<file path="src/rtl/pc_sequencer_pkg.sv">
// ----------------------------------------------------------------------------
// pc_sequencer_pkg
// Shared types and constants for the program-counter / next-PC stage of the
// 8-bit single-cycle core.
//   PC_W       : PC width; the instruction address space is 2**PC_W words.
//   LUT_AW     : branch-LUT index width; the LUT has 2**LUT_AW entries.
//   pc_t       : program-counter word.
//   lut_idx_t  : branch-LUT index taken from the instruction.
//   pc_state_t : sequencer state (IDLE / RUN / HALT).
// ----------------------------------------------------------------------------
package pc_sequencer_pkg;

  localparam int PC_W   = 10;
  localparam int LUT_AW = 5;

  typedef logic [PC_W-1:0]   pc_t;
  typedef logic [LUT_AW-1:0] lut_idx_t;

  typedef enum logic [1:0] {
    IDLE = 2'd0,
    RUN  = 2'd1,
    HALT = 2'd2
  } pc_state_t;

  // Highest fetch address; stepping past it rolls the PC over to 0.
  localparam pc_t PC_MAX = '1;

  // Sequential step, naturally modulo 2**PC_W because of the result width.
  function automatic pc_t pc_incr(input pc_t pc);
    return pc + pc_t'(1);
  endfunction

  // True when a sequential step from this PC wraps back to address 0.
  function automatic logic pc_wraps(input pc_t pc);
    return (pc == PC_MAX);
  endfunction

endpackage

</file>
<file path="src/rtl/pc_sequencer_if.sv">
// ----------------------------------------------------------------------------
// pc_sequencer_if
// Bundle between the decode/execute side of the core and the PC sequencer.
//   start, start_addr : program launch request and first address.
//   stall             : memory wait, freezes the sequencer for a cycle.
//   halt, branch_en   : decoded halt / bne at the current PC.
//   alu_zero          : ALU zero flag (1 = bne taken).
//   target_idx        : branch-LUT index from the instruction.
//   pc                : registered fetch address.
//   fetch_valid       : high while running.
//   done              : high while halted.
//   wrap_err          : sticky PC rollover indication.
// Modports: master = core side (drives controls), slave = sequencer.
// ----------------------------------------------------------------------------
interface pc_sequencer_if;
  import pc_sequencer_pkg::*;

  logic     start;
  pc_t      start_addr;
  logic     stall;
  logic     halt;
  logic     branch_en;
  logic     alu_zero;
  lut_idx_t target_idx;
  pc_t      pc;
  logic     fetch_valid;
  logic     done;
  logic     wrap_err;

  modport master (
    output start, start_addr, stall, halt, branch_en, alu_zero, target_idx,
    input  pc, fetch_valid, done, wrap_err
  );

  modport slave (
    input  start, start_addr, stall, halt, branch_en, alu_zero, target_idx,
    output pc, fetch_valid, done, wrap_err
  );

endinterface

</file>
<file path="src/rtl/pc_sequencer_branch_lut.sv">
// ----------------------------------------------------------------------------
// branch_lut
// Constant ROM of absolute branch targets for the loaded program. This is the
// one place to edit branch addresses; any index not listed returns 0.
//   i_target_idx : LUT index from the instruction.
//   o_target     : absolute branch target address.
// ----------------------------------------------------------------------------
module branch_lut
  import pc_sequencer_pkg::*;
(
  input  lut_idx_t i_target_idx,
  output pc_t      o_target
);

  always_comb begin
    o_target = '0;
    case (i_target_idx)
      lut_idx_t'(1):  o_target = pc_t'(50);
      lut_idx_t'(3):  o_target = pc_t'(200);
      lut_idx_t'(9):  o_target = pc_t'(1023);
      lut_idx_t'(31): o_target = pc_t'(5);
      default:        o_target = '0;
    endcase
  end

endmodule

</file>
<file path="src/rtl/pc_sequencer.sv">
// ----------------------------------------------------------------------------
// pc_sequencer
// Program counter and run/halt sequencing for the single-cycle core. Provides
// the fetch address each cycle and resolves bne from the ALU zero flag in the
// same cycle; the new PC appears one clock later, with no delay slot.
//   clk   : system clock, rising edge.
//   rst_n : asynchronous active-low reset.
//   bus   : pc_sequencer_if.slave (controls in, pc/status out).
// ----------------------------------------------------------------------------
module pc_sequencer
  import pc_sequencer_pkg::*;
(
  input  logic           clk,
  input  logic           rst_n,
  pc_sequencer_if.slave  bus
);

  pc_state_t r_state;
  pc_t       r_pc;
  logic      r_fetch_valid;
  logic      r_done;
  logic      r_wrap_err;

  pc_state_t w_state_nxt;
  pc_t       w_pc_nxt;
  pc_t       w_target;
  logic      w_wrap_set;
  logic      w_wrap_clr;

  branch_lut u_branch_lut (
    .i_target_idx (bus.target_idx),
    .o_target     (w_target)
  );

  // Next-PC / next-state mux. In RUN: stall > halt > taken bne > pc+1.
  always_comb begin
    w_state_nxt = r_state;
    w_pc_nxt    = r_pc;
    w_wrap_set  = 1'b0;
    w_wrap_clr  = 1'b0;
    case (r_state)
      IDLE, HALT: begin
        if (bus.start) begin
          w_state_nxt = RUN;
          w_pc_nxt    = bus.start_addr;
          w_wrap_clr  = 1'b1;
        end
      end
      RUN: begin
        if (!bus.stall) begin
          if (bus.halt) begin
            w_state_nxt = HALT;
          end else if (bus.branch_en && bus.alu_zero) begin
            // Absolute target: never counts as a rollover, even from PC_MAX.
            w_pc_nxt = w_target;
          end else begin
            w_pc_nxt   = pc_incr(r_pc);
            w_wrap_set = pc_wraps(r_pc);
          end
        end
      end
      default: begin
        w_state_nxt = IDLE;
      end
    endcase
  end

  // State register; status flags are registered from the next state so they
  // carry no combinational path from the inputs.
  always_ff @(posedge clk or negedge rst_n) begin
    if (!rst_n) begin
      r_state       <= IDLE;
      r_fetch_valid <= 1'b0;
      r_done        <= 1'b0;
    end else begin
      r_state       <= w_state_nxt;
      r_fetch_valid <= (w_state_nxt == RUN);
      r_done        <= (w_state_nxt == HALT);
    end
  end

  // PC and sticky wrap flag; a fresh program launch clears the flag.
  always_ff @(posedge clk or negedge rst_n) begin
    if (!rst_n) begin
      r_pc       <= '0;
      r_wrap_err <= 1'b0;
    end else begin
      r_pc <= w_pc_nxt;
      if (w_wrap_clr) begin
        r_wrap_err <= 1'b0;
      end else if (w_wrap_set) begin
        r_wrap_err <= 1'b1;
      end
    end
  end

  assign bus.pc          = r_pc;
  assign bus.fetch_valid = r_fetch_valid;
  assign bus.done        = r_done;
  assign bus.wrap_err    = r_wrap_err;

endmodule

</file>
<file path="src/flat_wrapper.sv">
// flat-port wrapper written by rule: the top's interface ports become plain ports
module pc_sequencer_flat import pc_sequencer_pkg::*;
  (clk, rst_n, bus_start, bus_start_addr, bus_stall, bus_halt, bus_branch_en, bus_alu_zero, bus_target_idx, bus_pc, bus_fetch_valid, bus_done, bus_wrap_err);
  pc_sequencer_if bus_i ();
  input  logic clk;
  input  logic rst_n;
  input wire logic [$bits(bus_i.start)-1:0] bus_start;
  input wire logic [$bits(bus_i.start_addr)-1:0] bus_start_addr;
  input wire logic [$bits(bus_i.stall)-1:0] bus_stall;
  input wire logic [$bits(bus_i.halt)-1:0] bus_halt;
  input wire logic [$bits(bus_i.branch_en)-1:0] bus_branch_en;
  input wire logic [$bits(bus_i.alu_zero)-1:0] bus_alu_zero;
  input wire logic [$bits(bus_i.target_idx)-1:0] bus_target_idx;
  output wire logic [$bits(bus_i.pc)-1:0] bus_pc;
  output wire logic [$bits(bus_i.fetch_valid)-1:0] bus_fetch_valid;
  output wire logic [$bits(bus_i.done)-1:0] bus_done;
  output wire logic [$bits(bus_i.wrap_err)-1:0] bus_wrap_err;
  assign bus_i.start = bus_start;
  assign bus_i.start_addr = bus_start_addr;
  assign bus_i.stall = bus_stall;
  assign bus_i.halt = bus_halt;
  assign bus_i.branch_en = bus_branch_en;
  assign bus_i.alu_zero = bus_alu_zero;
  assign bus_i.target_idx = bus_target_idx;
  assign bus_pc = bus_i.pc;
  assign bus_fetch_valid = bus_i.fetch_valid;
  assign bus_done = bus_i.done;
  assign bus_wrap_err = bus_i.wrap_err;
  pc_sequencer u_core (.clk(clk), .rst_n(rst_n), .bus(bus_i));
endmodule
</file>
<file path="config.mk">
export PLATFORM = asap7
export DESIGN_NAME = pc_sequencer_flat
export DESIGN_NICKNAME = d
export VERILOG_FILES = /design/src/rtl/pc_sequencer_pkg.sv /design/src/rtl/pc_sequencer_if.sv /design/src/rtl/pc_sequencer_branch_lut.sv /design/src/rtl/pc_sequencer.sv /design/src/flat_wrapper.sv
export SDC_FILE = /design/constraint.sdc
export NUM_CORES = 1
export LEC_CHECK = 0
export BUFFER_PORTS_ARGS = -buffer_cell BUFx4_ASAP7_75t_R
export CAP_MARGIN = 40
export CORE_MARGIN = 2
export CORE_UTILIZATION = 35
export CORNER = TC
export DETAILED_ROUTE_END_ITERATION = 8
export GPL_TIMING_DRIVEN = 0
export SYNTH_ARGS = -nofsm -noshare
export SYNTH_HDL_FRONTEND = slang
export SYNTH_SLANG_ARGS = --single-unit
</file>
<file path="constraint.sdc">
# times in ps, capacitances in fF
create_clock -name clk -period 584 [get_ports clk]
set_input_delay 0 -clock clk [delete_from_list [all_inputs] [get_ports clk]]
set_output_delay 0 -clock clk [all_outputs]
set_load 0.5 [all_outputs]
</file>
==> results of run 1 <==
-- kinds of logic after synthesis --
logic type	after synthesis
and+or+nand+nor	44
AOI/OAI and AO/OA	43
buffers and inverters	22
DFF	13
xor gates and xnor gates	1
other	1
-- cells in the mapped netlist (all sizes together) (2+ instances only) --
| master | n |
|---|---|
| BUF | 5 |
| OAI21 | 5 |
| AO21 | 10 |
| AND2 | 5 |
| AO32 | 3 |
| OA211 | 5 |
| OR3 | 8 |
| OR5 | 2 |
| OA31 | 3 |
| NAND2 | 9 |
| INV | 17 |
| AND4 | 3 |
| AND3 | 4 |
| AND5 | 2 |
| OR2 | 4 |
| OR4 | 3 |
| OA21 | 6 |
| NOR2 | 3 |
| DFFASRHQN | 13 |
| AOI211 | 3 |
| AOI21 | 3 |
-- per-layer routing --
metal,wire (um),global-route usage,vias to the layer above
M7,0,0,-
M6,0,0,0
M5,19,0.0209,0
M4,38,0.0231,14
M3,185,0.0823,54
M2,176,0.104,780
M1,-,-,561
-- where the power goes --
group	internal [mW]	leakage (nW)	switching [mW]
Combinational	0.0675	13.7	0.0557
Sequential	0.0416	2.21	0.0133
Clock	0.00697	0.273	0.00937
Total	0.116	16.2	0.0783
-- how the worst max path moves through the flow --
stage	from	end	slack [ps]	cells past startpoint
3_3_place_gp	u_core.bus.pc[3]	u_core.bus.pc[4]	320	5
4_1_cts	u_core.bus.pc[3]	u_core.bus.wrap_err	322	5
6_report	u_core.bus.pc[3]	u_core.bus.wrap_err	321	5
3_5_place_dp	u_core.bus.pc[3]	u_core.bus.pc[4]	319	5
5_1_grt	u_core.bus.pc[3]	u_core.bus.wrap_err	314	5
2_1_floorplan	u_core.bus.pc[3]	u_core.bus.pc[4]	328	5
-- registers in the layout (all words and copies together) (netlist names) --
register	flops
u_core.bus.pc	10
u_core.bus.done	1
u_core.bus.fetch_valid	1
u_core.bus.wrap_err	1
-- through the flow --
stage	power, mW	worst slack, ps
floorplan	0.141	328
global placement	0.178	320
detailed placement	0.178	319
CTS	0.196	322
global route	0.204	314
finish	0.194	321
-- worst max-delay path: cells and delay by family, from the launching register on --
family / cells / cell delay [ps]
buffers and inverters: 1 / 23
AO/OA/AOI/OAI: 1 / 14
AND/OR/NAND/NOR: 3 / 128
flip-flops: 1 / 78
-- layout make-up --
type,instances,share of cell area
multi-input combinational,88,0.434
sequential,13,0.219
timing repair buffer,45,0.190
tap,48,0.0621
inverter,17,0.0350
tie,13,0.0252
buffer,5,0.0227
clock buffer,4,0.0129
==> run metrics, run 1 <==
Mapped Cells=124; post-cts sizing count=0; root buf cell=BUFx2; Mapped Area=16.0 sq um; Core Box Area=43.4 sq um; filler cell count=roughly 250; Util after Layout=0.519; critical path data arrival time=289 ps; Hold Crit Class=in2reg; CTS Sinks=13; DP Area=approximately 21 sq um; RSZ-0062 raised after global routing=false; Die H=around 11 um; CP Launch Type=flip-flop; DRT iter0 DRCs=37; Worst Setup Path Type=reg2reg; vias=1409; slowest cell delay on critical path=78 ps; pin count of the biggest net entering global routing=14; Critical Path RT=610 ps; first-pass GRT wire length=680 um; clock skew=3.58 ps; Layout Nets=around 210; Netlist cell types=35; Top Ports=35; detailed-placement wirelength estimate=349 um; clock latency on the worst-skew pair=43 ps; XOR/XNOR Fraction of Synth Area=0.0100; Final Instance Area=22.5 sq um; Hold Slack=roughly 2.8 ps; Multi-input gate area=9.77 sq um; grt ovf=0; fraction of the mapped netlist area in adder cells=0; critical-path cell list=OR4x1 -> BUFx6f -> OR3x2 -> OR4x1 -> AOI21x1; final setup vio count=0; cts hold-fix bufs=10; Port Buf Inserts=34; most common cell after layout, fill and taps aside=BUFx4; routability cong.=0.508; fin crit share=0.451; main area contributors after synthesis=DFFASRHQNx1, AO21x1, NAND2x1, INVx1, OA31x2; total CTS buffers=3; Max FO, Critical Path=10; commonest non-fill, non-tap cells in the layout=BUFx4, BUFx2, INVx1; vias per inst=6.05; Async S/R FF share, synth=1.00; Routed WL=420 um; n_diodes=0; setup repair bufs after CTS=0; main combinational cell family by area after synthesis=compound AO/OA/AOI/OAI gates; max-cap violation count=0; Pins Over Slew Limit=0; Leak=about 16 nW; Worst R2R Setup Slack=321 ps; slowest stage cell on the critical path=DFFASRHQNx1; Hold EP=u_core.bus.pc[3]; Compound-Gate Fraction of Synth Area=0.341; final number of hold-violating endpoints=0; CTS tree=built; post-route insts no fill=233; Yosys top cell by area=DFFASRHQNx1; storage element area=around 4.9 sq um; FF-to-FF End=u_core.bus.wrap_err; maximum VDD drop=0.00115 V; Min-Delay Path Depth=3; number of global-route vias before repair=1321; Die Span X=10.8 um; Routed Antenna Nets=0; Period minus WS final=between 200 and 300 ps; synthesized area per cell=0.129 sq um; Synth top area share=0.307; Final TNS setup=0 ps; hold_sp=bus_start_addr[3]; sequential fraction of the synthesis area=0.307; Layout area overhead=40.5%; top_reg_cell synth=DFFASRHQNx1; Initial Util=0.370; r2r worst-path depth=5; Reg-to-Reg Start=u_core.bus.pc[3]; clock-pin slew on the worst setup and hold paths=approximately 27 ps; worst slew pin tran=65.4 ps; Max H-tree Level=1; Residual DRC=0; gr usage total=0.0468; FF+latch count, synth=13; drt wl/cell=1.80 um; Pre-antenna DRT Iters=3; num rows=24; CTS max path bufs=2; critical path endpoint category=flip-flop; pwr/cell area=around 8600 nW/um^2; Slew Limit Headroom=0.796; Max Freq=between 3 and 4 GHz; simple-gate share of the synthesized area=0.258; Synthesis Warnings=1; DIE AREA=116 sq um; status=complete, no violations; Placed Instances=218; most used cell, CP=OR4x1; ratio of cells with drive above 1 in the final layout=0.459
Power figures use the tool's default switching activity.
==> run 2, diff against run 1 <==
--- a/config.mk
+++ b/config.mk
@@ -5,6 +5,7 @@
 export SDC_FILE = /design/constraint.sdc
 export NUM_CORES = 1
 export LEC_CHECK = 0
+export ABC_AREA = 1
 export BUFFER_PORTS_ARGS = -buffer_cell BUFx4_ASAP7_75t_R
 export CAP_MARGIN = 40
 export CORE_MARGIN = 2
==> constraint.sdc (replaced) <==
# times in ps, capacitances in fF
create_clock -name clk -period 280 [get_ports clk]
set_input_delay 0 -clock clk [delete_from_list [all_inputs] [get_ports clk]]
set_output_delay 0 -clock clk [all_outputs]
set_load 0.5 [all_outputs]
==> run 2 against run 1 <==
Against the previous run: flip-flop and latch count stayed put; largest power group unchanged; count of clock-buffer cells in the layout stayed put; area after synthesis is 3.2% higher; sequential power is 120% higher; global-route usage is 0.47 points lower; largest cell class unchanged; design area is 4.6% higher.
==> run metrics, run 2 <==
status=complete, no violations; clock power share=0.067 (-0.017); Max FO, Critical Path=7 (-3); commonest non-fill, non-tap cells in the layout=BUFx4, AOI21x1, BUFx2; clock skew=2.91 ps (-0.670 ps); routability cong.=0.494 (-2.8%); clock-pin slew on the worst setup and hold paths=25 ps (-2 ps); internal power=268 uW (+130%); num rows=24 (unchanged); Reg-to-Reg Start=u_core.bus.done; Port Buf Inserts=34 (unchanged); drt wl/cell=1.57 um (-13%); Max Freq=3.84 GHz (+0.98%); vias=1358 (-3.6%); Synthesis Warnings=1 (unchanged); Pre-antenna DRT Iters=2 (-1); most common cell after layout, fill and taps aside=BUFx4; RSZ-0062 raised after global routing=false; buffer and inverter count on the worst path=0 (-1); main area contributors after synthesis=DFFASRHQNx1, AOI21x1, OAI21x1, AND2x2, NOR2x1; vias per inst=5.52 (-8.7%); Routed WL=385 um (-8.3%); fin crit share=0.931 (+0.480); Leak=16.9 nW (+4.1%); Sw Share=0.459 (+0.0556); filler cell count=272 (+10%); Routed Antenna Nets=0 (unchanged); clock latency on the worst-skew pair=42 ps (about the same); hold_sp=bus_alu_zero; most instantiated library cell after synthesis=AOI21x1; critical path endpoint category=flip-flop; top_reg_cell synth=DFFASRHQNx1; synth cell count leaders=AOI21x1, INVx1, AND2x2, DFFASRHQNx1, NOR2x1; critical-path cell list=NAND2x1 -> NOR2x2 -> AO22x1 -> NOR2x1 -> AOI21x1; post-route insts no fill=246 (+5.6%); Worst Setup Path Type=reg2reg; DIE AREA=118 sq um (+2.0%); pwr/cell area=21000 nW/um^2 (+140%); worst slew pin tran=90.6 ps (+25.2 ps); ratio of cells with drive above 1 in the final layout=0.409 (-0.0504); FF+latch count, synth=13 (unchanged); Net Sw Power=227 uW (+190%); max-cap violation count=0 (unchanged); Util after Layout=0.534 (+0.0152); DRT iter0 DRCs=16 (-57%); Netlist cell types=24 (-31%); slowest stage cell on the critical path=DFFASRHQNx1; Yosys top cell by area=DFFASRHQNx1; final number of hold-violating endpoints=0 (unchanged); n_diodes=0 (unchanged); launch point of the worst path=u_core.bus.done; Mapped Area=16.5 sq um (+3.2%); final setup vio count=0 (unchanged); gr usage total=0.0422 (-0.00465); CTS Sinks=13 (unchanged); critical path data arrival time=297 ps (+9 ps); sequential share of power=0.242 (-0.040); Combinational Power Share=0.692 (+0.058); Layout Nets=221 (+6.3%); Placed Instances=225 (+3.2%); Period minus WS final=261 ps (-2.56 ps); Multi-input gate area=10.5 sq um (+7.6%); Residual DRC=0 (unchanged); Max H-tree Level=1 (unchanged); Async S/R FF share, synth=1.00 (unchanged); number of global-route vias before repair=1344 (+1.7%); grt ovf=0 (unchanged); first-pass GRT wire length=657 um (-3.4%); sequential fraction of the synthesis area=0.298 (-0.00948); crit-path leading delay family=simple AND/OR/NAND/NOR gates; Hold Crit Class=in2reg; total CTS buffers=3 (unchanged); pin count of the biggest net entering global routing=14 (unchanged); CTS max path bufs=2 (unchanged); Core Box Area=44.1 sq um (+1.6%); Critical Path RT=317 ps (-293 ps); Top Ports=35 (unchanged); Mapped Cells=131 (+5.6%); CP Launch Type=flip-flop; slowest cell delay on critical path=85 ps (+7 ps); Die H=10.9 um (+0.99%); Slew Limit Headroom=0.717 (-0.0789); detailed-placement wirelength estimate=328 um (-6.0%); Layout area overhead=42.4%; Pins Over Slew Limit=0 (unchanged); storage element area=4.93 sq um (unchanged); root buf cell=BUFx2; maximum VDD drop=0.00333 V (+190%); Die Span X=10.9 um (+0.99%); synthesized area per cell=0.126 sq um (-2.3%); max reg flops=10 (unchanged); CTS tree=built; Synth top area share=0.298 (-0.00948); Initial Util=0.375 (+0.00570)
## run 2: cell count changes in the layout (fill, tap and decap cells not counted), sizes merged, moves of 4 or more
cell / delta
AOI21: +16
NOR2: +11
AND2: +10
OAI21: +7
OR3: -6
OA21: -5
OA211: -5
OR2: -4
## run 2: kinds of logic (layout without fill, tap and decap cells)
family | count (synthesis) | in the layout | share of synthesized area
AOI/OAI and AO/OA | 42 | 42 | 0.288
xor gates and xnor gates | 3 | 3 | 0.0291
buffers and inverters | 19 | 74 | 0.0678
DFF | 13 | 13 | 0.298
other | 1 | 13 | 0.00264
and+or+nand+nor | 53 | 53 | 0.315
## run 2: tightest hold or removal path: cells and delay by family
| family | cells | cell delay [ps] |
|---|---|---|
| compound gates | 2 | 24 |
| simple gates | 1 | 15 |
| buf+inv | 1 | 20 |
## run 2: stage by stage
step	setup slack, ps	hold slack, ps	cell area [sq um]	TNS (ps)	total power, mW
3_3_place_gp	-0.144	6.84	21.9	-0.144	0.454
4_1_cts	1.01	0.0955	23.4	0	0.495
5_1_grt	12.4	0.481	23.6	0	0.522
2_1_floorplan	20.4	-21.2	17.1	0	0.374
3_5_place_dp	-2.34	6.70	21.9	-2.34	0.457
6_report	19.3	0.180	23.6	0	0.496
## run 2: final cells by class
class / count / share of cell area
inverters: 18 / 0.0365
repair buffers: 51 / 0.201
multi-input cells: 98 / 0.446
well taps: 48 / 0.0594
plain buffers: 1 / 0.0111
tie cells: 13 / 0.0241
flip-flops and latches: 13 / 0.209
clock buffers: 4 / 0.0124
## run 2: power groups by stage
stage	logic (mW)	clock network, mW	registers [mW]
2_1_floorplan	0.256	0	0.118
3_3_place_gp	0.333	0	0.121
3_5_place_dp	0.335	0	0.122
4_1_cts	0.342	0.0335	0.120
5_1_grt	0.364	0.0353	0.122
6_report	0.343	0.0331	0.120
## run 2: final timing paths
check | cells after the start | slack (ps) | endpoint
setup / recovery | 5 | 19 | u_core.bus.pc[0]
hold / removal | 4 | 0.2 | u_core.bus.pc[8]
setup reg to reg | 5 | 19 | u_core.bus.pc[0]
hold reg to reg | 1 | 57 | u_core.bus.wrap_err
max in group asynchronous | 4 | 250 | u_core.bus.pc[2]
min in group asynchronous | 4 | 9 | u_core.bus.pc[8]
## run 2: repair_timing
item | CTS | global route
hold endpoints to repair | 22 | 0
gates cloned | 0 | 0
setup buffers | 1 | 1
hold buffers | 15 | 0
resized for setup | 0 | 1
setup endpoints to repair | 2 | 4
## run 2: metal layers
layer,global-route usage,wire (um)
M7,0,0
M6,0,0
M5,0.0188,19
M4,0.0143,31
M3,0.0802,182
M2,0.0917,152
==> run 3, diff against run 2 <==
--- a/config.mk
+++ b/config.mk
@@ -8,11 +8,14 @@
 export ABC_AREA = 1
 export BUFFER_PORTS_ARGS = -buffer_cell BUFx4_ASAP7_75t_R
 export CAP_MARGIN = 40
+export CELL_PAD_IN_SITES_DETAIL_PLACEMENT = 2
+export CELL_PAD_IN_SITES_GLOBAL_PLACEMENT = 2
 export CORE_MARGIN = 2
-export CORE_UTILIZATION = 35
+export CORE_UTILIZATION = 33
 export CORNER = TC
 export DETAILED_ROUTE_END_ITERATION = 8
 export GPL_TIMING_DRIVEN = 0
+export PLACE_DENSITY_LB_ADDON = 0.1
 export SYNTH_ARGS = -nofsm -noshare
 export SYNTH_HDL_FRONTEND = slang
 export SYNTH_SLANG_ARGS = --single-unit
==> run 3 against run 2 <==
Against the previous run: hold slack improved by 0.20 ps; critical path type unchanged; wire length rose by 22%; highest routed layer unchanged; die area rose by 3.8%; critical path depth rose by 2; count of clock-buffer cells in the layout did not move; largest cell class unchanged; clock power rose by 4%; worst setup slack improved by 7.0 ps; flip-flop and latch count did not move; final cell count rose by 2.0%; combinational power rose by 1%.
==> run metrics, run 3 (same netlist as run 2, synthesis figures left out) <==
Hold Slack=0.376 ps (+0.195 ps); routability cong.=0.531 (+7.4%); Residual DRC=0 (unchanged); clock latency on the worst-skew pair=44 ps (+2 ps); CP Launch Type=flip-flop; Routed Antenna Nets=0 (unchanged); gr usage total=0.0477 (+0.00552); CTS max path bufs=2 (unchanged); Period minus WS final=254 ps (-7.00 ps); RSZ-0062 raised after global routing=false; vias=1402 (+3.2%); Port Buf Inserts=34 (unchanged); Pre-antenna DRT Iters=4 (+2); Max Freq=3.94 GHz (+2.8%); clock-pin slew on the worst setup and hold paths=28 ps (+2 ps); critical path data arrival time=281 ps (-17 ps); Die Span X=11.1 um (+1.9%); Layout area overhead=44.1%; Max FO, Critical Path=10 (+3); num rows=25 (+4.2%); Leak=17.1 nW (+1.2%); max-cap violation count=0 (unchanged); fin crit share=0.906 (-0.0250); critical path endpoint category=flip-flop; pin count of the biggest net entering global routing=14 (unchanged); Worst Setup Path Type=reg2reg; Util after Layout=0.503 (-0.0313); Power Total=501 uW (+1.2%); first-pass GRT wire length=748 um (+14%); filler cell count=347 (+28%); M4 usage=0.0248 (+0.0105); most used routing layer=M2; Max H-tree Level=1 (unchanged); Hold Crit Class=in2reg; vias per inst=5.59 (+1.2%); Layout Nets=224 (+1.4%); number of global-route vias before repair=1468 (+9.2%); Routed WL=468 um (+22%); Final Instance Area=23.8 sq um (+1.2%); DIE AREA=123 sq um (+3.8%); ratio of cells with drive above 1 in the final layout=0.418 (+0.00882); drt wl/cell=1.86 um (+19%); Initial Util=0.349 (-0.0261); status=complete, no violations; maximum VDD drop=0.00266 V (-20%); total CTS buffers=3 (unchanged); DRT iter0 DRCs=35 (+19); commonest non-fill, non-tap cells in the layout=BUFx4, BUFx2, AOI21x1; final number of hold-violating endpoints=0 (unchanged); grt ovf=0 (unchanged); CTS tree=built; Slew Limit Headroom=0.727 (+0.0102); worst slew pin tran=87.4 ps (-3.27 ps); most common cell after layout, fill and taps aside=BUFx4; root buf cell=BUFx2; max reg flops=10 (unchanged); DP Area=22.0 sq um (+0.27%); pwr/cell area=21000 nW/um^2 (about the same); GR Util M3=0.0934 (+0.0132); Critical Path RT=307 ps (-10 ps); M2 usage=0.0959 (+0.00416); n_diodes=0 (unchanged); detailed-placement wirelength estimate=382 um (+16%); final setup vio count=0 (unchanged); Core Box Area=47.4 sq um (+7.5%); Die H=11.1 um (+1.9%); CTS Sinks=13 (unchanged); Pins Over Slew Limit=0 (unchanged); Top Ports=35 (unchanged); clock skew=3.88 ps (+0.962 ps)
## run 3: timing repair
item | in CTS | in global routing
pin swaps | 0 | 0
endpoints found under the hold margin | 22 | 3
endpoints found under the setup margin | 3 | 4
setup buffers | 1 | 1
resized for setup | 0 | 1
hold buffers | 15 | 3
## run 3: cell type report
type                       instances  area, sq um  share of cell area
buffer                             1        0.262              0.0110
clock buffer                       4        0.292              0.0122
inverter                          18        0.860              0.0361
multi-input combinational         98         10.5               0.441
sequential                        13         4.93               0.207
tap                               50         1.46              0.0612
tie                               13        0.569              0.0239
timing repair buffer              54         4.96               0.208
## run 3: routing by layer
layer	part of all wire	wire, um	up-vias
M4	0.088	41	19
M5	0.051	24	0
M2	0.39	181	770
M3	0.47	221	56
M7	0	0	-
M6	0	0	0
M1	-	-	557
## run 3: stage by stage
stage               worst slack (ps)  cells  setup TNS (ps)
detailed placement             -8.31    227           -18.7
CTS                             2.75    247               0
finish                          26.3    251               0
global placement               -2.33    227           -2.33
floorplan                       20.4    143               0
global route                    14.5    251               0
## run 3: final timing paths
| path | start | depth (start not counted) | slack, ps | end |
|---|---|---|---|---|
| max | u_core.bus.done | 7 | 26 | u_core.bus.pc[7] |
| min | bus_start_addr[3] | 4 | 0.4 | u_core.bus.pc[3] |
| max reg2reg | u_core.bus.done | 7 | 26 | u_core.bus.pc[7] |
| min reg2reg | u_core.bus.wrap_err | 1 | 57 | u_core.bus.wrap_err |
| max in group asynchronous | rst_n | 4 | 251 | u_core.bus.done |
| min in group asynchronous | rst_n | 4 | 9 | u_core.bus.pc[3] |
## run 3: critical path, stage by stage, from the launching register on
cell	delay, ps
DFFASRHQNx1	82
INVx5	15
NOR2x2	15
AO21x2	32
NAND2x2	25
BUFx12f	28
AOI21x1	18
AOI21x1	18
## run 3: power breakdown
part	total, mW	switching (mW)	internal [mW]
registers	0.119	0.0286	0.0905
clock network	0.0345	0.0200	0.0145
logic	0.348	0.184	0.164
